<file path="src/rtl/cb_pkg.sv">
// Shared definitions for the covariance-block (CB) write/read datapath.
//   DIR_*   : 2-bit mode codes carried on the router's sel input.
//   cb_state_e : state encoding of the dinb router's split-beat FSM.
package cb_pkg;

  localparam logic [1:0] DIR_IDLE = 2'b00;
  localparam logic [1:0] DIR_POS  = 2'b01;
  localparam logic [1:0] DIR_NEG  = 2'b10;
  localparam logic [1:0] DIR_NEW  = 2'b11;

  typedef enum logic {
    ST_PASS  = 1'b0,  // accepting groups, first beats only
    ST_SPILL = 1'b1   // emitting the residual beat of a row-crossing group
  } cb_state_e;

endpackage

</file>
<file path="src/rtl/cb_lane_rotator.sv">
// Combinational lane rotator shared by the CB dinb and douta paths.
// Element k of the input (lanes 0..L-1, qualified by mask) is moved to lane
// (shift+k) mod L. Elements that stay within the row (shift+k < L) land in
// the lo_* vectors; elements that wrap past the row end land in hi_*.
// Lanes not written in a vector are driven to 0.
//   data    : L*DW  element vector, element k at [k*DW +: DW]
//   mask    : L     element-valid bits
//   shift   : LW    start lane
//   lo_data/lo_mask : lanes written in the current row
//   hi_data/hi_mask : lanes written in the following row
module cb_lane_rotator #(
  parameter int L  = 4,
  parameter int DW = 16,
  parameter int LW = $clog2(L)
) (
  input  logic [L*DW-1:0] data,
  input  logic [L-1:0]    mask,
  input  logic [LW-1:0]   shift,
  output logic [L*DW-1:0] lo_data,
  output logic [L-1:0]    lo_mask,
  output logic [L*DW-1:0] hi_data,
  output logic [L-1:0]    hi_mask
);

  logic [LW-1:0] src;

  always_comb begin
    // NOTE: every output gets a default before the loop so no path leaves a
    // variable unassigned, which would infer a latch.
    lo_data = '0;
    lo_mask = '0;
    hi_data = '0;
    hi_mask = '0;
    src     = '0;
    for (int j = 0; j < L; j++) begin
      // L is a power of two, so LW-bit subtraction wraps modulo L.
      src = LW'(j) - shift;
      if (mask[src]) begin
        // Destination j below the start lane means the element wrapped.
        if (LW'(j) >= shift) begin
          lo_data[j*DW +: DW] = data[src*DW +: DW];
          lo_mask[j]          = 1'b1;
        end else begin
          hi_data[j*DW +: DW] = data[src*DW +: DW];
          hi_mask[j]          = 1'b1;
        end
      end
    end
  end

endmodule

</file>
<file path="src/rtl/cb_dinb_router.sv">
// Write-data router from the RSA C-side output lanes to CB BRAM port B.
// Orders a group of lanes (straight for POS, reversed for NEG, landmark pair
// for NEW), places it at a start lane in the L-lane row and emits a per-lane
// write mask. Groups crossing the row end are split: the wrapped part is held
// in a residual register and emitted on the next cycle with out_row_inc=1,
// during which in_ready is low.
//   clk, sys_rst      : clock, synchronous active-high reset
//   sel               : mode (IDLE/POS/NEG/NEW)
//   in_valid/in_ready : group handshake; in_ready depends on FSM state only
//   in_data           : X lanes of RSA_DW bits
//   in_cnt, in_offset : valid lane count and start lane (POS/NEG)
//   landmark_num      : landmark index (NEW)
//   out_valid, out_data, out_we, out_row_inc : registered CB dinb beat
module cb_dinb_router
  import cb_pkg::*;
#(
  parameter int X      = 4,
  parameter int L      = 4,
  parameter int RSA_DW = 16,
  parameter int LW     = $clog2(L),
  parameter int CW     = $clog2(X+1)
) (
  input  logic                clk,
  input  logic                sys_rst,
  input  logic [1:0]          sel,
  input  logic                in_valid,
  output logic                in_ready,
  input  logic [X*RSA_DW-1:0] in_data,
  input  logic [CW-1:0]       in_cnt,
  input  logic [LW-1:0]       in_offset,
  input  logic [15:0]         landmark_num,
  output logic                out_valid,
  output logic [L*RSA_DW-1:0] out_data,
  output logic [L-1:0]        out_we,
  output logic                out_row_inc
);

  cb_state_e state_q, state_d;

  logic                accept;
  logic [CW-1:0]       cnt_c;
  logic [L*RSA_DW-1:0] elem;
  logic [L-1:0]        elem_mask;
  logic [LW-1:0]       base;
  logic [L*RSA_DW-1:0] lo_data, hi_data;
  logic [L-1:0]        lo_mask, hi_mask;
  logic                active;
  logic [L*RSA_DW-1:0] res_data;
  logic [L-1:0]        res_we;

  assign accept = in_valid && in_ready;
  // Counts above X are clamped; a zero count yields an empty mask (no-op).
  assign cnt_c  = (in_cnt > CW'(X)) ? CW'(X) : in_cnt;

  // Element ordering and base lane per mode.
  always_comb begin
    elem      = '0;
    elem_mask = '0;
    base      = in_offset;
    unique case (sel)
      DIR_POS: begin
        for (int k = 0; k < X; k++) begin
          if (k < int'(cnt_c)) begin
            elem[k*RSA_DW +: RSA_DW] = in_data[k*RSA_DW +: RSA_DW];
            elem_mask[k]             = 1'b1;
          end
        end
      end
      DIR_NEG: begin
        // Only the valid lanes are reversed: e[k] = lane cnt-1-k.
        for (int k = 0; k < X; k++) begin
          if (k < int'(cnt_c)) begin
            elem[k*RSA_DW +: RSA_DW] =
              in_data[(int'(cnt_c) - 1 - k)*RSA_DW +: RSA_DW];
            elem_mask[k] = 1'b1;
          end
        end
      end
      DIR_NEW: begin
        // Pair lands at (2*landmark_num) mod L; odd landmarks swap the pair.
        base = LW'({landmark_num, 1'b0});
        if (landmark_num[0]) begin
          elem[0*RSA_DW +: RSA_DW] = in_data[1*RSA_DW +: RSA_DW];
          elem[1*RSA_DW +: RSA_DW] = in_data[0*RSA_DW +: RSA_DW];
        end else begin
          elem[0*RSA_DW +: RSA_DW] = in_data[0*RSA_DW +: RSA_DW];
          elem[1*RSA_DW +: RSA_DW] = in_data[1*RSA_DW +: RSA_DW];
        end
        elem_mask[1:0] = 2'b11;
      end
      default: ;  // IDLE: empty mask
    endcase
  end

  cb_lane_rotator #(.L(L), .DW(RSA_DW), .LW(LW)) u_rot (
    .data    (elem),
    .mask    (elem_mask),
    .shift   (base),
    .lo_data (lo_data),
    .lo_mask (lo_mask),
    .hi_data (hi_data),
    .hi_mask (hi_mask)
  );

  assign active = accept && (elem_mask != '0);

  // FSM next state and handshake.
  always_comb begin
    state_d  = state_q;
    in_ready = (state_q == ST_PASS);
    unique case (state_q)
      ST_PASS:  if (active && (hi_mask != '0)) state_d = ST_SPILL;
      ST_SPILL: state_d = ST_PASS;
      default:  state_d = ST_PASS;
    endcase
  end

  always_ff @(posedge clk) begin
    // NOTE: sequential state uses non-blocking assignments so every register
    // samples pre-edge values regardless of statement order.
    if (sys_rst) begin
      // NOTE: the residual register is reset along with the outputs so a
      // reset during SPILL cannot leak a stale half-group into the next row.
      state_q     <= ST_PASS;
      out_valid   <= 1'b0;
      out_data    <= '0;
      out_we      <= '0;
      out_row_inc <= 1'b0;
      res_data    <= '0;
      res_we      <= '0;
    end else begin
      state_q <= state_d;
      if (state_q == ST_SPILL) begin
        out_valid   <= 1'b1;
        out_data    <= res_data;
        out_we      <= res_we;
        out_row_inc <= 1'b1;
        res_data    <= '0;
        res_we      <= '0;
      end else if (active) begin
        out_valid   <= 1'b1;
        out_data    <= lo_data;
        out_we      <= lo_mask;
        out_row_inc <= 1'b0;
        res_data    <= hi_data;
        res_we      <= hi_mask;
      end else begin
        out_valid   <= 1'b0;
        out_data    <= '0;
        out_we      <= '0;
        out_row_inc <= 1'b0;
      end
    end
  end

endmodule
</file>
<file path="config.mk">
export PLATFORM = asap7
export DESIGN_NAME = cb_dinb_router
export DESIGN_NICKNAME = d
export VERILOG_FILES = /design/src/rtl/cb_pkg.sv /design/src/rtl/cb_lane_rotator.sv /design/src/rtl/cb_dinb_router.sv
export SDC_FILE = /design/constraint.sdc
export NUM_CORES = 1
export LEC_CHECK = 0
export BUFFER_PORTS_ARGS = -buffer_cell BUFx2_ASAP7_75t_R
export CAP_MARGIN = 5
export CORE_MARGIN = 1
export CORE_UTILIZATION = 40
export CORNER = BC
export CTS_CLUSTER_SIZE = 30
export DETAILED_ROUTE_END_ITERATION = 12
export SYNTH_ARGS = -nofsm -noshare
export SYNTH_HDL_FRONTEND = slang
export SYNTH_SLANG_ARGS = --single-unit
</file>
<file path="constraint.sdc">
# times in ps, capacitances in fF
create_clock -name clk -period 453 [get_ports clk]
set_input_delay 90.6 -clock clk [delete_from_list [all_inputs] [get_ports clk]]
set_output_delay 90.6 -clock clk [all_outputs]
set_load 5 [all_outputs]
</file>
<file path="asap7_excerpts/config.mk">
# From asap7/config.mk (excerpt)
# A value set with ?= is a default, which the design's own settings replace.
export DONT_USE_CELLS          = *x1p*_ASAP7* *xp*_ASAP7*
export DONT_USE_CELLS          += SDF* ICG*
export PLACE_DENSITY ?= 0.60
export MIN_ROUTING_LAYER       ?= M2
export MIN_CLK_ROUTING_LAYER   ?= M4
export MAX_ROUTING_LAYER       ?= M7
</file>
<file path="asap7_excerpts/tech.lef">
# From asap7/lef/asap7_tech_1x_201209.lef (excerpt)
LAYER M2
  TYPE ROUTING ;
  DIRECTION HORIZONTAL ;
  WIDTH 0.018 ;
  PITCH 0.045 0.036 ;
END M2
LAYER M3
  TYPE ROUTING ;
  DIRECTION VERTICAL ;
  PITCH 0.036 ;
  WIDTH 0.018 ;
END M3
LAYER M4
  TYPE ROUTING ;
  DIRECTION HORIZONTAL ;
  PITCH 0.048 ;
  WIDTH 0.024 ;
END M4
LAYER M5
  TYPE ROUTING ;
  DIRECTION VERTICAL ;
  PITCH 0.048 ;
  WIDTH 0.024 ;
END M5
LAYER M6
  TYPE ROUTING ;
  DIRECTION HORIZONTAL ;
  PITCH 0.064 ;
  WIDTH 0.032 ;
END M6
LAYER M7
  TYPE ROUTING ;
  DIRECTION VERTICAL ;
  PITCH 0.064 ;
  WIDTH 0.032 ;
  TYPE ROUTING ;
  DIRECTION VERTICAL ;
END M7
# From asap7/lef/asap7sc7p5t_28_R_1x_220121a.lef (excerpt)
SITE asap7sc7p5t
  CLASS CORE ;
  SIZE 0.054 BY 0.270 ;
END asap7sc7p5t
</file>
<file path="asap7_excerpts/setRC.tcl">
# From asap7/setRC.tcl (excerpt)
# Resistance in kohm and capacitance in fF, per um of wire. Final timing uses extracted values instead.
set_layer_rc -layer M2 -resistance 4.62311E-02 -capacitance 1.84542E-01
set_layer_rc -layer M3 -resistance 3.63251E-02 -capacitance 1.53955E-01
set_layer_rc -layer M4 -resistance 2.03083E-02 -capacitance 1.89434E-01
set_layer_rc -layer M5 -resistance 1.93005E-02 -capacitance 1.71593E-01
set_layer_rc -layer M6 -resistance 1.18619E-02 -capacitance 1.76146E-01
set_layer_rc -layer M7 -resistance 1.25311E-02 -capacitance 1.47030E-01
set_wire_rc -signal -resistance 3.23151E-02 -capacitance 1.73323E-01
set_wire_rc -clock -resistance 5.13971E-02 -capacitance 1.44549E-01
</file>
<file path="asap7_excerpts/cells.lib">
/* An excerpt, not the whole library; the values are those that the flow read. Cells: for some kinds
   of gate, the type with the most instances after synthesis (run 1). It also covers part of the
   worst setup path after layout (run 1). Some of that path's arcs have their delay table, with only
   the index points near the path's slews and loads. Where several tables fit an arc's edges, the
   slowest sets its delay; tables that set no delay on this path are left out. Further tables are
   examples, with their first few index points only. All files have the units and conditions of the
   first. Other cells, attributes and tables are omitted. */
/* asap7/lib/NLDM/asap7sc7p5t_AO_RVT_FF_nldm_211120.lib.gz */
library (asap7sc7p5t_AO_RVT_FF_nldm_211120) {
  delay_model : table_lookup;
  capacitive_load_unit (1,ff);
  leakage_power_unit : "1pW";
  time_unit : "1ps";
  voltage_unit : "1V";
  input_threshold_pct_fall : 50;
  input_threshold_pct_rise : 50;
  nom_temperature : 0;
  nom_voltage : 0.77;
  output_threshold_pct_fall : 50;
  output_threshold_pct_rise : 50;
  slew_lower_threshold_pct_fall : 10;
  slew_lower_threshold_pct_rise : 10;
  slew_upper_threshold_pct_fall : 90;
  slew_upper_threshold_pct_rise : 90;
  operating_conditions (PVT_0P77V_0C) {
    process : 1;
    temperature : 0;
    voltage : 0.77;
  }
  lu_table_template (delay_template_7x7_x1) {
    variable_1 : input_net_transition;
    variable_2 : total_output_net_capacitance;
  }
  cell (AO221x1_ASAP7_75t_R) {
    area : 0.1458;
    pin (Y) {
      direction : output;
      function : "(A1 * A2) + (B1 * B2) + (C)";
      max_capacitance : 46.08;
      timing () {
        related_pin : "B2";
        timing_sense : positive_unate;
        timing_type : combinational;
        when : "(A1 * !A2 * B1 * !C)";
        cell_fall (delay_template_7x7_x1) {
          index_1 ("5, 10, 20");
          index_2 ("0.72, 1.44, 2.88");
          values ( \
            "19.5926, 22.1633, 26.4181", \
            "20.8026, 23.3764, 27.6375", \
            "23.7469, 26.3068, 30.5529" \
          );
        }
      }
    }
    pin (A1) {
      direction : input;
      capacitance : 0.524398;
    }
    pin (A2) {
      direction : input;
      capacitance : 0.490212;
    }
    pin (B1) {
      direction : input;
      capacitance : 0.570435;
    }
    pin (B2) {
      direction : input;
      capacitance : 0.537586;
    }
    pin (C) {
      direction : input;
      capacitance : 0.534412;
    }
  }
  cell (AO32x1_ASAP7_75t_R) {
    area : 0.11664;
    pin (Y) {
      direction : output;
      function : "(A1 * A2 * A3) + (B1 * B2)";
      max_capacitance : 46.08;
      timing () {
        related_pin : "B1";
        timing_sense : positive_unate;
        timing_type : combinational;
        when : "(A1 * A2 * !A3 * B2)";
        cell_fall (delay_template_7x7_x1) {
          index_1 ("40, 80, 160");
          index_2 ("2.88, 5.76, 11.52");
          values ( \
            "36.994, 44.3208, 57.8847", \
            "44.9791, 52.3462, 66.1005", \
            "56.4631, 63.9756, 77.723" \
          );
        }
      }
    }
    pin (A1) {
      direction : input;
      capacitance : 0.555933;
    }
    pin (A2) {
      direction : input;
      capacitance : 0.469737;
    }
    pin (A3) {
      direction : input;
      capacitance : 0.517448;
    }
    pin (B1) {
      direction : input;
      capacitance : 0.485909;
    }
    pin (B2) {
      direction : input;
      capacitance : 0.443089;
    }
  }
}
/* asap7/lib/NLDM/asap7sc7p5t_INVBUF_RVT_FF_nldm_220122.lib.gz */
library (asap7sc7p5t_INVBUF_RVT_FF_nldm_211120) {
  lu_table_template (delay_template_7x7_x1) {
    variable_1 : input_net_transition;
    variable_2 : total_output_net_capacitance;
  }
  cell (BUFx2_ASAP7_75t_R) {
    area : 0.0729;
    pin (Y) {
      direction : output;
      function : "A";
      max_capacitance : 92.16;
      timing () {
        related_pin : "A";
        timing_sense : positive_unate;
        timing_type : combinational;
        cell_fall (delay_template_7x7_x1) {
          index_1 ("5, 10");
          index_2 ("23.04, 46.08");
          values ( \
            "39.8217, 66.6058", \
            "41.4448, 68.2199" \
          );
        }
      }
    }
    pin (A) {
      direction : input;
      capacitance : 0.577042;
    }
  }
  cell (INVx1_ASAP7_75t_R) {
    area : 0.04374;
    leakage_power () {
      value : 32.6162;
    }
    pin (Y) {
      direction : output;
      function : "!A";
      max_capacitance : 46.08;
    }
    pin (A) {
      direction : input;
      capacitance : 0.683716;
    }
  }
}
/* asap7/lib/NLDM/asap7sc7p5t_OA_RVT_FF_nldm_211120.lib.gz */
library (asap7sc7p5t_OA_RVT_FF_nldm_211120) {
  lu_table_template (delay_template_7x7_x1) {
    variable_1 : input_net_transition;
    variable_2 : total_output_net_capacitance;
  }
  cell (OA22x2_ASAP7_75t_R) {
    area : 0.1458;
    pin (Y) {
      direction : output;
      function : "(A1 * B1) + (A1 * B2) + (A2 * B1) + (A2 * B2)";
      max_capacitance : 92.16;
      timing () {
        related_pin : "B2";
        timing_sense : positive_unate;
        timing_type : combinational;
        when : "(A1 * A2 * !B1)";
        cell_fall (delay_template_7x7_x1) {
          index_1 ("5, 10");
          index_2 ("1.44, 2.88");
          values ( \
            "18.8351, 21.3422", \
            "20.2294, 22.743" \
          );
        }
      }
    }
    pin (A1) {
      direction : input;
      capacitance : 0.610814;
    }
    pin (A2) {
      direction : input;
      capacitance : 0.649591;
    }
    pin (B1) {
      direction : input;
      capacitance : 0.563203;
    }
    pin (B2) {
      direction : input;
      capacitance : 0.618206;
    }
  }
}
/* asap7/lib/NLDM/asap7sc7p5t_SIMPLE_RVT_FF_nldm_211120.lib.gz */
library (asap7sc7p5t_SIMPLE_RVT_FF_nldm_250407) {
  lu_table_template (delay_template_7x7) {
    variable_1 : input_net_transition;
    variable_2 : total_output_net_capacitance;
  }
  cell (AND2x2_ASAP7_75t_R) {
    area : 0.08748;
    cell_leakage_power : 91.3895;
    leakage_power () {
      value : 91.3895;
    }
    pin (Y) {
      direction : output;
      function : "(A * B)";
      max_capacitance : 92.16;
    }
    pin (A) {
      direction : input;
      capacitance : 0.565527;
    }
    pin (B) {
      direction : input;
      capacitance : 0.577011;
    }
  }
  cell (AND3x1_ASAP7_75t_R) {
    area : 0.08748;
    pin (Y) {
      direction : output;
      function : "(A * B * C)";
      max_capacitance : 46.08;
      timing () {
        related_pin : "C";
        timing_sense : positive_unate;
        timing_type : combinational;
        cell_fall (delay_template_7x7) {
          index_1 ("20, 40");
          index_2 ("11.52, 23.04");
          values ( \
            "41.6746, 68.3109", \
            "45.9396, 72.5796" \
          );
        }
      }
    }
    pin (A) {
      direction : input;
      capacitance : 0.653322;
    }
    pin (B) {
      direction : input;
      capacitance : 0.612447;
    }
    pin (C) {
      direction : input;
      capacitance : 0.645417;
    }
  }
  cell (OR2x2_ASAP7_75t_R) {
    area : 0.08748;
    pin (Y) {
      direction : output;
      function : "(A) + (B)";
      max_capacitance : 92.16;
      timing () {
        related_pin : "B";
        timing_sense : positive_unate;
        timing_type : combinational;
        cell_fall (delay_template_7x7) {
          index_1 ("20, 40, 80");
          index_2 ("1.44, 2.88");
          values ( \
            "20.7449, 23.1828", \
            "25.3558, 27.8826", \
            "31.7211, 34.3749" \
          );
        }
      }
    }
    pin (A) {
      direction : input;
      capacitance : 0.574119;
    }
    pin (B) {
      direction : input;
      capacitance : 0.572042;
    }
  }
}
/* asap7/lib/NLDM/asap7sc7p5t_SEQ_RVT_FF_nldm_220123.lib */
library (asap7sc7p5t_SEQ_RVT_FF_nldm_220123) {
  power_lut_template (passive_power_template_7x1) {
    variable_1 : input_transition_time;
  }
  cell (DFFHQNx1_ASAP7_75t_R) {
    area : 0.2916;
    leakage_power () {
      value : 150.698;
    }
    pin (QN) {
      direction : output;
      function : "IQN";
      max_capacitance : 46.08;
    }
    pin (CLK) {
      direction : input;
      capacitance : 0.52201;
      internal_power () {
        when : "(!D * !QN)";
        fall_power (passive_power_template_7x1) {
          index_1 ("5, 10, 20");
          values ( \
            "0.729938, 0.724046, 0.718802" \
          );
        }
      }
    }
    pin (D) {
      direction : input;
      capacitance : 0.62135;
    }
    ff (IQN,IQNN) {
      clocked_on : "CLK";
      next_state : "!D";
    }
  }
}
</file>
== Yosys cells after proc, flatten, opt, wreduce, memory -nomap -nowiden ==
Index checks and enable logic that the tools add are counted.

* Output and inout bits: 71
* Bits in registers: 122
* Input bits: 90
* Logic and storage cells: 113

* Equal/unequal tests: 3
* Mux-type cells: 61
* Magnitude comparators: 12
* Bitwise operators: 3
* Shift-type cells: 8
* $add $sub $neg: 8
* Reduce and logical (&&, ||, !) cells: 9

{| class="wikitable"
|+ Operators with widths
! operator !! number
|-
| 16-bit two-way mux || 20
|-
| 64-bit by 7-bit indexed part select with 16-bit output || 4
|-
| 64-bit by 32-bit indexed part select with 16-bit output || 2
|-
| 48-bit two-way mux || 2
|-
| 32-bit case mux with 3 select lines || 1
|-
| 32-bit case mux with 2 select lines || 1
|-
| 64-bit by 8-bit indexed part select with 16-bit output || 1
|-
| 64-bit by 9-bit indexed part select with 16-bit output || 1
|-
| 32-bit two-way mux || 1
|-
| 1-bit two-way mux || 25
|-
| 2-bit by 3-bit < comparator with 1-bit output, second input constant || 4
|-
| 4-bit by 3-bit subtractor with 5-bit output, second input constant || 2
|-
| 3-bit two-way mux || 3
|-
| 1-bit binary-select mux with 2-bit select || 4
|-
| 4-bit nonzero test || 2
|-
| 1-bit by 3-bit < comparator with 1-bit output, first input constant || 2
|-
| 2-bit by 3-bit < comparator with 1-bit output, first input constant || 2
|-
| 4-bit by 2-bit subtractor with 5-bit output, second input constant || 1
|-
| 2-bit equality test, second input constant || 2
|-
| 1-bit by 2-bit >= comparator with 1-bit output, first input constant || 2
|-
| 2-bit two-way mux || 2
|-
| 2-bit case mux with 2 select lines || 1
|-
| 2-bit OR reduction || 2
|-
| 4-bit OR reduction || 1
|-
| 10 further kinds || 16
|}

== Depth between registers and ports, before layout ==
Gate-level depths: netlist (run 1).

* Word-level depth: 12
* Gate-level depth with buffers: 9
* Mapped depth without buffers: 6

== By module ==
Synthesis (run 1) repeated with hierarchy kept, for this count alone.

* Cell total of the unflattened synthesis: 1290
* Area, all modules: 146.937 µm²

{| class="wikitable"
|+ By module, submodules not included
! module !! seq. area each (µm²) !! times used !! cells each !! area an instance (µm²)
|-
| cb_dinb_router || 40.532 || 1 || 852 || 106.915
|-
| cb_lane_rotator || 0.000 || 1 || 438 || 40.022
|}

== Least setup slack after synthesis (run 1) ==
OpenSTA, ideal clock, no wires.

* Path type: input-to-reg
* Start: input port in_cnt[0]
* End: register res_data[28]
* Data arrival time: 250.6 ps
* Buffers on the path: 3
* Setup slack: 187.3 ps
* Setup time: 15.0 ps
* Data required time: 438.0 ps
* Stages: 8
* Cells stage by stage: BUFx6f > OR3x1 > OA21x2 > AND2x2 > BUFx3 > BUFx3 > OAI22x1 > AND2x2

* Cells in the longest elaborated chain, start to end: 10
* Elaborated cells on any way between the ends: 37
* Those cells by class: add/sub: 4; order compare: 5; shift: 5; mux: 21; reduce/logical: 2

{| class="wikitable"
|+ Ends and longest elaborated chain
! item !! RTL line !! text
|-
| start, declared || cb_dinb_router.sv:29 || <nowiki>input logic [CW-1:0] in_cnt,</nowiki>
|-
| 3-bit > comparator || cb_dinb_router.sv:53 || <nowiki>assign cnt_c = (in_cnt > CW'(X)) ? CW'(X) : in_cnt;</nowiki>
|-
| 3-bit two-way mux (*) || cb_dinb_router.sv:53 ||
|-
| 3-bit by 1-bit subtractor with 4-bit output || cb_dinb_router.sv:74 || <nowiki>in_data[(int'(cnt_c) - 1 - k)*RSA_DW +: RSA_DW];</nowiki>
|-
| 4-bit by 2-bit subtractor with 5-bit output / 4-bit by 3-bit subtractor with 5-bit output (equally long branches) || cb_dinb_router.sv:74 ||
|-
| 64-bit by 32-bit indexed part select with 16-bit output / 64-bit by 9-bit indexed part select with 16-bit output (equally long branches) || cb_dinb_router.sv:74 ||
|-
| 16-bit two-way mux || cb_dinb_router.sv:72 || <nowiki>if (k < int'(cnt_c)) begin</nowiki>
|-
| 32-bit case mux with 3 select lines / 32-bit case mux with 2 select lines (equally long branches) || cb_dinb_router.sv:60 || <nowiki>unique case (sel)</nowiki>
|-
| 64-bit by 7-bit indexed part select with 16-bit output || cb_lane_rotator.sv:44 || <nowiki>hi_data[j*DW +: DW] = data[src*DW +: DW];</nowiki>
|-
| 16-bit two-way mux || cb_lane_rotator.sv:40 || <nowiki>if (LW'(j) >= shift) begin</nowiki>
|-
| 16-bit two-way mux || cb_lane_rotator.sv:38 || <nowiki>if (mask[src]) begin</nowiki>
|-
| end signal, assigned || cb_dinb_router.sv:145 || <nowiki>res_data <= hi_data;</nowiki>
|-
| end, declared || cb_dinb_router.sv:48 || <nowiki>logic [L*RSA_DW-1:0] res_data;</nowiki>
|}

Mark *: on every way between the ends. The rest lies on a longest branch, timed or not. The select of a mux whose other input is x is not followed.
A chain may end at the register's enable or synchronous reset.

== Worst setup path after layout (run 1) ==
* Start: input port in_cnt[1]
* End: register out_data[32]

* Cells in the longest elaborated chain, start to end: 12
* Elaborated cells on any way between the ends: 39
* Those cells by class: add/sub: 4; order compare: 5; shift: 5; mux: 23; reduce/logical: 2

{| class="wikitable"
|+ Ends and longest elaborated chain
! item !! RTL line !! text
|-
| 3-bit > comparator || cb_dinb_router.sv:53 ||
|-
| 3-bit two-way mux (*) || cb_dinb_router.sv:53 ||
|-
| 3-bit by 1-bit subtractor with 4-bit output || cb_dinb_router.sv:74 ||
|-
| 4-bit by 2-bit subtractor with 5-bit output / 4-bit by 3-bit subtractor with 5-bit output (equally long branches) || cb_dinb_router.sv:74 ||
|-
| 64-bit by 32-bit indexed part select with 16-bit output / 64-bit by 9-bit indexed part select with 16-bit output (equally long branches) || cb_dinb_router.sv:74 ||
|-
| 16-bit two-way mux || cb_dinb_router.sv:72 ||
|-
| 32-bit case mux with 3 select lines / 32-bit case mux with 2 select lines (equally long branches) || cb_dinb_router.sv:60 ||
|-
| 64-bit by 7-bit indexed part select with 16-bit output || cb_lane_rotator.sv:41 || <nowiki>lo_data[j*DW +: DW] = data[src*DW +: DW];</nowiki>
|-
| 16-bit two-way mux || cb_lane_rotator.sv:40 ||
|-
| 16-bit two-way mux || cb_lane_rotator.sv:38 ||
|-
| 48-bit two-way mux (*) || cb_dinb_router.sv:140 || <nowiki>end else if (active) begin</nowiki>
|-
| 48-bit two-way mux (*) || cb_dinb_router.sv:133 || <nowiki>if (state_q == ST_SPILL) begin</nowiki>
|-
| end signal, assigned || cb_dinb_router.sv:135 || <nowiki>out_data <= res_data;</nowiki>
|-
| end signal, assigned || cb_dinb_router.sv:142 || <nowiki>out_data <= lo_data;</nowiki>
|-
| end, declared || cb_dinb_router.sv:33 || <nowiki>output logic [L*RSA_DW-1:0] out_data,</nowiki>
|}

Marked as above.

== The excerpt's cells in the synthesized netlist (run 1) ==
{| class="wikitable"
|+ Instances and area
! cell !! number !! area (µm²)
|-
| AND2x2 || 145 || 12.685
|-
| DFFHQNx1 || 122 || 35.575
|-
| INVx1 || 114 || 4.986
|-
| AO32x1 || 95 || 11.081
|-
| BUFx2 || 79 || 5.759
|-
| AO221x1 || 17 || 2.479
|-
| OR2x2 || 13 || 1.137
|-
| AND3x1 || 9 || 0.787
|-
| OA22x2 || 3 || 0.437
|-
| other types (31) || 456 || 53.421
|-
| all cells || 1053 || 128.348
|}

== Worst setup path after layout (run 1), arc by arc ==
Extracted parasitics: loads include the wires, and delays are computed at the effective capacitance, not at the whole load.

* Path type: input-to-reg
* Arrival at the input port: 90.6 ps

{| class="wikitable"
|+ Arc by arc
! cell !! timing arc !! edge in and out !! input wire delay (ps) !! input slew (ps) !! output load (fF) !! cell delay (ps) !! arrival at the output (ps)
|-
| BUFx2 || A to Y || fall to fall || 0.0 || 0.1 || 27.24 || 35.8 || 126.4
|-
| OR3x1 || A to Y || fall to fall || 4.7 || 80.8 || 4.06 || 43.3 || 174.4
|-
| AND3x1 || C to Y || fall to fall || 0.1 || 26.9 || 22.46 || 64.3 || 238.8
|-
| AO32x1 || B1 to Y || fall to fall || 0.5 || 123.6 || 3.11 || 51.6 || 290.9
|-
| OR2x2 || B to Y || fall to fall || 0.8 || 22.6 || 1.48 || 21.4 || 313.0
|-
| OA22x2 || B2 to Y || fall to fall || 0.1 || 9.5 || 1.08 || 19.4 || 332.5
|-
| AO221x1 || B2 to Y || fall to fall || 0.1 || 8.7 || 1.00 || 21.5 || 354.1
|}

* Data arrival time: 354.3 ps
* Data required time: 507.1 ps
* Setup slack: 152.8 ps

==> results of run 1 <==
power groups by stage:
stage,Sequential [W],Clock (W),Combinational (W)
after floorplan,0.000445,0,0.000258
after global placement,0.000446,0,0.000306
after detailed placement,0.000446,0,0.000308
after CTS,0.000434,0.000511,0.000309
after global routing,0.000434,0.000525,0.000323
final,0.000434,0.000507,0.000312
logic make-up (layout without fill, tap and decap cells):
| kind of cell | count (synthesis) | count (layout) | share of synthesized area [%] |
|---|---|---|---|
| AOI/OAI and AO/OA | 415 | 415 | 39.83 |
| xor gates and xnor gates | 4 | 4 | 0.5112 |
| adders and majority gates | 2 | 2 | 0.2045 |
| buffers and inverters | 227 | 312 | 11.08 |
| DFF | 122 | 122 | 27.72 |
| and+or+nand+nor | 283 | 283 | 20.66 |
worst reg2reg max path, stage delays in order, from the launching register on:
cell	delay, ps
DFFHQNx1	56
OR2x2	56
INVx1	85
AND2x2	42
AO221x2	26
flip-flops by register name (all words and copies together), names as in the netlist:
name	cells
out_data	64
out_row_inc	1
out_valid	1
out_we	4
res_data	48
res_we	3
state_q	1
worst paths after layout:
check | depth (start not counted) | to
min | 1 | out_data[17]
max | 7 | out_data[32]
max reg2reg | 4 | out_data[40]
min reg2reg | 1 | out_data[17]
stage by stage:
| stage | area (um2) | hold slack [ps] | util [%] |
|---|---|---|---|
| after global placement | 135.4 | 36.85 | 42.52 |
| after global routing | 141.2 | 36.72 | 44.32 |
| final | 141.2 | 35.99 | 44.32 |
| after detailed placement | 135.4 | 36.66 | 42.52 |
| after CTS | 141.2 | 35.04 | 44.32 |
| after floorplan | 128.3 | 34.43 | - |
cells in the mapped netlist (all sizes together):
cell type and instances:
AND2 146, AND3 10, AND4 45, AND5 15
AO21 60, AO211 1, AO22 47, AO221 25
AO32 95, AOI21 4, AOI211 14, AOI22 41
BUF 111, DFFHQN 122, INV 116, MAJ 2
NAND2 6, NOR2 16, OA21 36, OA211 24
OA22 3, OA33 2, OAI21 23, OAI22 40
OR2 13, OR3 4, OR4 28, XNOR2 2
XOR2 2
metal layers:
layer	global-route usage (%)	share of wire, %	up-vias	routed length [um]
M6	0	0	0	0
M4	2.845	11	100	405
M5	2.313	2.6	0	96
M3	19.16	43	818	1556
M1	-	-	4123	-
M2	29.31	43	5885	1569
M7	0	0	-	0
area by class of cell:
| cell class | instances | area share [%] |
|---|---|---|
| clock buffer | 25 | 3.656 |
| inverter | 116 | 3.615 |
| multi-input combinational | 704 | 55.65 |
| tap | 132 | 2.727 |
| timing repair buffer | 164 | 8.748 |
| sequential | 122 | 25.20 |
| clock inverter | 7 | 0.4028 |
==> impl_metrics.tcl, run 1 <==
set metrics [dict create \
    status "complete, no violations" \
    vias_per_cell 8.603 \
    drc 0 \
    syn2layout_area_growth_pct 9.985 \
    layout_setup_ws_ps 152.8 \
    cp_max_fo 33 \
    finalCriticalPeriod_ps 300.2 \
    grt_pass1_wl_um 5377 \
    ys_seq_area_share_pct 27.72 \
    cts_setup_buffers 0 \
    cts-root-buf "BUFx4" \
    synthTopCellsByArea "DFFHQNx1 28%, AND2x2 9.9%, AO32x1 8.6%, AO22x1 4.8%, AOI22x1 4.7%" \
    max-vdd-ir-drop_mv 2.925 \
    cts.repair.resized 0 \
    num_vias 10930 \
    worstHoldPathType "flop to flop" \
    power_w 0.001252 \
    final-seq-area_um2 35.58 \
    post-place-ws_ps 88.24 \
    mostFrequentLayoutCells "148 x BUFx2, 145 x AND2x2, 122 x DFFHQNx1, 114 x INVx1, 95 x AO32x1" \
    h-tree-depth 4 \
    cts_tree "built" \
    firstDrtPassIters 4 \
    fmax_ghz 3.331 \
    clock_path_buffers 2 \
    switching_share_pct 29.31 \
    power.leakage_nw 88.47 \
    tns_ps 0 \
    routabilityCongestion 0.5825 \
    setup_viol 0 \
    die_w_um 19.91 \
    core_area_um2 318.5 \
    crit_chain "BUFx2 > OR3x1 > AND3x1 > AO32x1 > OR2x2 > OA22x2 > AO221x1" \
    hpwlAfterDp_um 2743 \
    initial_core_util_pct 40.30 \
    finalClockSkew_ps 4.599 \
    die_h_um 19.91 \
    worstPathRequired_ps 507 \
    drtIter0Drc 348 \
    synth_nets 1143 \
    cts_buffers 17 \
    postSynthCellCount 1053 \
    startpoint_type "input pin" \
    antennaDiodeCount 0 \
    finalNetCount 1215 \
    pwr-share-seq_pct 34.6 \
    dp.cells 1238 \
    layout-drive-gt1-share_pct 38.75 \
    ys_ff_latch 122 \
    rsz0062_at_grt "false" \
    wirelength_um 3627 \
    crit_type "input pin to flop" \
    timing.max_cap.violations 0 \
    worstSkewPairLatency_ps 64 \
    synth.avg_cell_area_um2 0.1219 \
    yosys_warnings 3 \
    p_comb_share_pct 24.9 \
    routedWlPerCell_um 2.856 \
    slew_viol_final 0 \
    grt_max_degree 68 \
    portBuffers 145 \
    reg2reg_from "state_q" \
    rows 66 \
    critPathArrivalTime_ps 354 \
    n_fill_cell 1719 \
    slowest_delay_ps 64 \
    clkPwrFrac_pct 40.5 \
    critPathLaunch "in_cnt[1]" \
    p_switching_w 0.0003671 \
    critPathSlowestCell "AND3x1" \
    final_common_cell "BUFx2" \
    critPathCaptureType "flop" \
    finalCritPeriodShare_pct 66.27 \
    num_io_pins 161 \
    relSlewSlack_pct 52.81 \
    gr-usage-all-layers_pct 10.94 \
    clock_sinks 122 \
    cp_top_family "simple AND/OR/NAND/NOR gates" \
    ys_types 40 \
    worst_pin_slew_ps 151.0 \
    powerDensity_nw_per_um2 8872 \
    critPathBufInv 1 \
    ctsHoldBuffers 0 \
    p_int_w 0.0008852 \
    multi_input_area_um2 78.56 \
    path_clk_slew_ps 11 \
    holdCritStartpoint "res_data[17]" \
    final_cells 1270 \
    hold_viol 0 \
    grt_pass1_vias 9296 \
    synthDominantCellAreaShare_pct 27.72 \
    syn_area_um2 128.3 \
    final_antenna_net_count 0 \
    dieArea_um2 396.5 \
    yosysTopAreaCell "DFFHQNx1" \
    grt-ovfl-total 0 \
    reg2reg_slack_ps 185 \
]
No activity file was read; power rests on OpenSTA's default activity.
==> inputs of run 2 (changes only) <==
ABC_AREA = 1   (was unset)
clock period = 310 ps   (was 453 ps; I/O delays follow)
==> run 2 against run 1 <==
  * Hold slack worse by 9.7 ps
  * Non-clock buffer count rose by 27
  * Critical path type unchanged
  * Power is 58% higher
  * Clock skew is essentially flat
  * Sequential share of layout area down 4.9 points
  * Setup slack got worse by 92 ps
  * Critical path depth up 1
  * Clock power grew 59%
==> impl_metrics.tcl, run 2 <==
set metrics [dict create \
    grt_pass1_vias 10320 \
    finalClockSkew_ps 4.570 \
    cp_max_fo 59 \
    relSlewSlack_pct 43.48 \
    h-tree-depth 4 \
    rows 73 \
    grt_pass1_wl_um 5962 \
    ctsHoldBuffers 0 \
    hold_viol 0 \
    final_common_cell "NAND2x1" \
    finalCriticalPeriod_ps 249.7 \
    cts_setup_buffers 0 \
    status "complete, no violations" \
    top_regs "out_data: 64 flops, res_data: 48 flops, out_we: 4 flops" \
    holdCritStartpoint "sys_rst" \
    fmax_ghz 4.005 \
    reg2reg_from "state_q" \
    syn2layout_area_growth_pct 11.62 \
    crit_type "input pin to flop" \
    cts_buffers 17 \
    critPathCaptureType "flop" \
    post-place-ws_ps 12.25 \
    final_util_pct 44.94 \
    synthTopCellsByCount "286 x NAND2x1, 182 x INVx1, 162 x OAI21x1" \
    routabilityCongestion 0.5800 \
    synth.avg_cell_area_um2 0.1152 \
    die_h_um 21.80 \
    largest_reg_flops 64 \
    grt-ovfl-total 0 \
    syn_area_um2 156.8 \
    num_vias 11720 \
    gr-usage-all-layers_pct 9.966 \
    cts.repair.resized 0 \
    yosysTopAreaCell "DFFHQNx1" \
    finalCritPeriodShare_pct 80.54 \
    reg2regPathDepth 6 \
    max-vdd-ir-drop_mv 3.955 \
    core_area_um2 389.5 \
    ys_ff_latch 122 \
    vias_per_cell 7.153 \
    cts-root-buf "BUFx4" \
    worstPathRequired_ps 359 \
    finalNetCount 1570 \
    worstHoldPathType "input pin to flop" \
    power.leakage_nw 106.2 \
    routedWlPerCell_um 2.394 \
    slew_viol_final 0 \
    powerDensity_nw_per_um2 11280 \
    r2r-end "out_data[42]" \
    drtIter0Drc 143 \
    final_antenna_net_count 0 \
    yosys_warnings 3 \
    path_clk_slew_ps 11 \
    postSynthCellCount 1362 \
    synthArstFlopShare_pct 0 \
    portBuffers 145 \
    yosysMostFrequentCell "NAND2x1" \
    dieArea_um2 475.3 \
    mostFrequentLayoutCells "285 x NAND2x1, 181 x INVx1, 162 x OAI21x1, 145 x BUFx2, 125 x AOI21x1" \
    hpwlAfterDp_um 3117 \
    num_io_pins 161 \
    critPathArrivalTime_ps 298 \
    cts_tree "built" \
    initial_core_util_pct 40.26 \
    rsz0062_at_grt "false" \
    setup_viol 0 \
    critPathLaunch "sel[0]" \
    synth_nets 1452 \
    ys_types 31 \
    antennaDiodeCount 0 \
    wirelength_um 3924 \
    layout-drive-gt1-share_pct 19.69 \
    synthTopCellsByArea "DFFHQNx1 23%, NAND2x1 16%, OAI21x1 12%, AOI21x1 9.3%, NAND3x1 6.9%" \
    drc 0 \
    worstSkewPairLatency_ps 63 \
    worst_pin_slew_ps 180.9 \
    grt_max_degree 60 \
    ys.flop_type "DFFHQNx1" \
    die_w_um 21.80 \
    timing.max_cap.violations 0 \
    startpoint_type "input pin" \
    synthDominantCellAreaShare_pct 22.68 \
    layout_setup_ws_ps 60.34 \
    hold_path_end "out_valid" \
    max_flop_register "out_data" \
    tns_ps 0 \
    firstDrtPassIters 4 \
    clock_path_buffers 2 \
    reg2reg_slack_ps 86 \
    whs_path_depth 3 \
    clock_sinks 122 \
    ys_seq_area_share_pct 22.68 \
]
[run 2: critical path: stages]
cell and delay, ps:
BUFx2 18, NAND2x2 19, NAND2x2 26, INVx3 15, BUFx6f 22, NAND3x1 49, AOI21x1 17, OAI21x1 12
[run 2: kinds of logic after synthesis]
logic type / synth area share, %
buffers and inverters: 10.28
AO/OA/AOI/OAI: 33.97
flip-flops: 22.68
AND/OR/NAND/NOR: 33.07
[run 2: through the flow]
step	hold slack (ps)	cells	power, W	instance area [um2]
2_1_floorplan	33.93	1362	0.001082	156.8
3_3_place_gp	34.94	1607	0.001184	168.8
3_5_place_dp	35.32	1607	0.001187	168.8
4_1_cts	23.06	1639	0.001982	175.1
5_1_grt	22.60	1639	0.002027	175.1
6_report	26.24	1639	0.001974	175.1
[run 2: how the worst max path moves through the flow]
stage | end | slack, ps
floorplan | out_data[42] | 56
global placement | out_data[44] | 14
detailed placement | out_data[35] | 12
CTS | out_data[28] | 80
global route | out_data[44] | 66
finish | out_data[43] | 60
[run 2: report_power, final]
part	internal (W)	switching, W	total (W)
combinational	0.000164	0.000381	0.000545
clock	0.000537	0.000266	0.000804
sequential	0.000619	0.00000712	0.000626
total	0.00132	0.000654	0.00197
[run 2: layer usage]
metal  track usage, %  wire (um)  vias up
M1                  -          -     4661
M2              27.79       1863     6327
M3              16.66       1639      646
M4              2.600        339       89
M5              1.926         81        0
M6                  0          0        0
M7                  0          0        -
[run 2: layout make-up]
type	instances	area, um2
Sequential cell	122	35.58
Multi-Input combinational cell	956	105.2
Timing Repair Buffer	191	15.18
Clock inverter	5	0.3937
Fill cell	2078	214.5
Tap cell	146	4.257
Clock buffer	27	5.847
Inverter	192	8.617
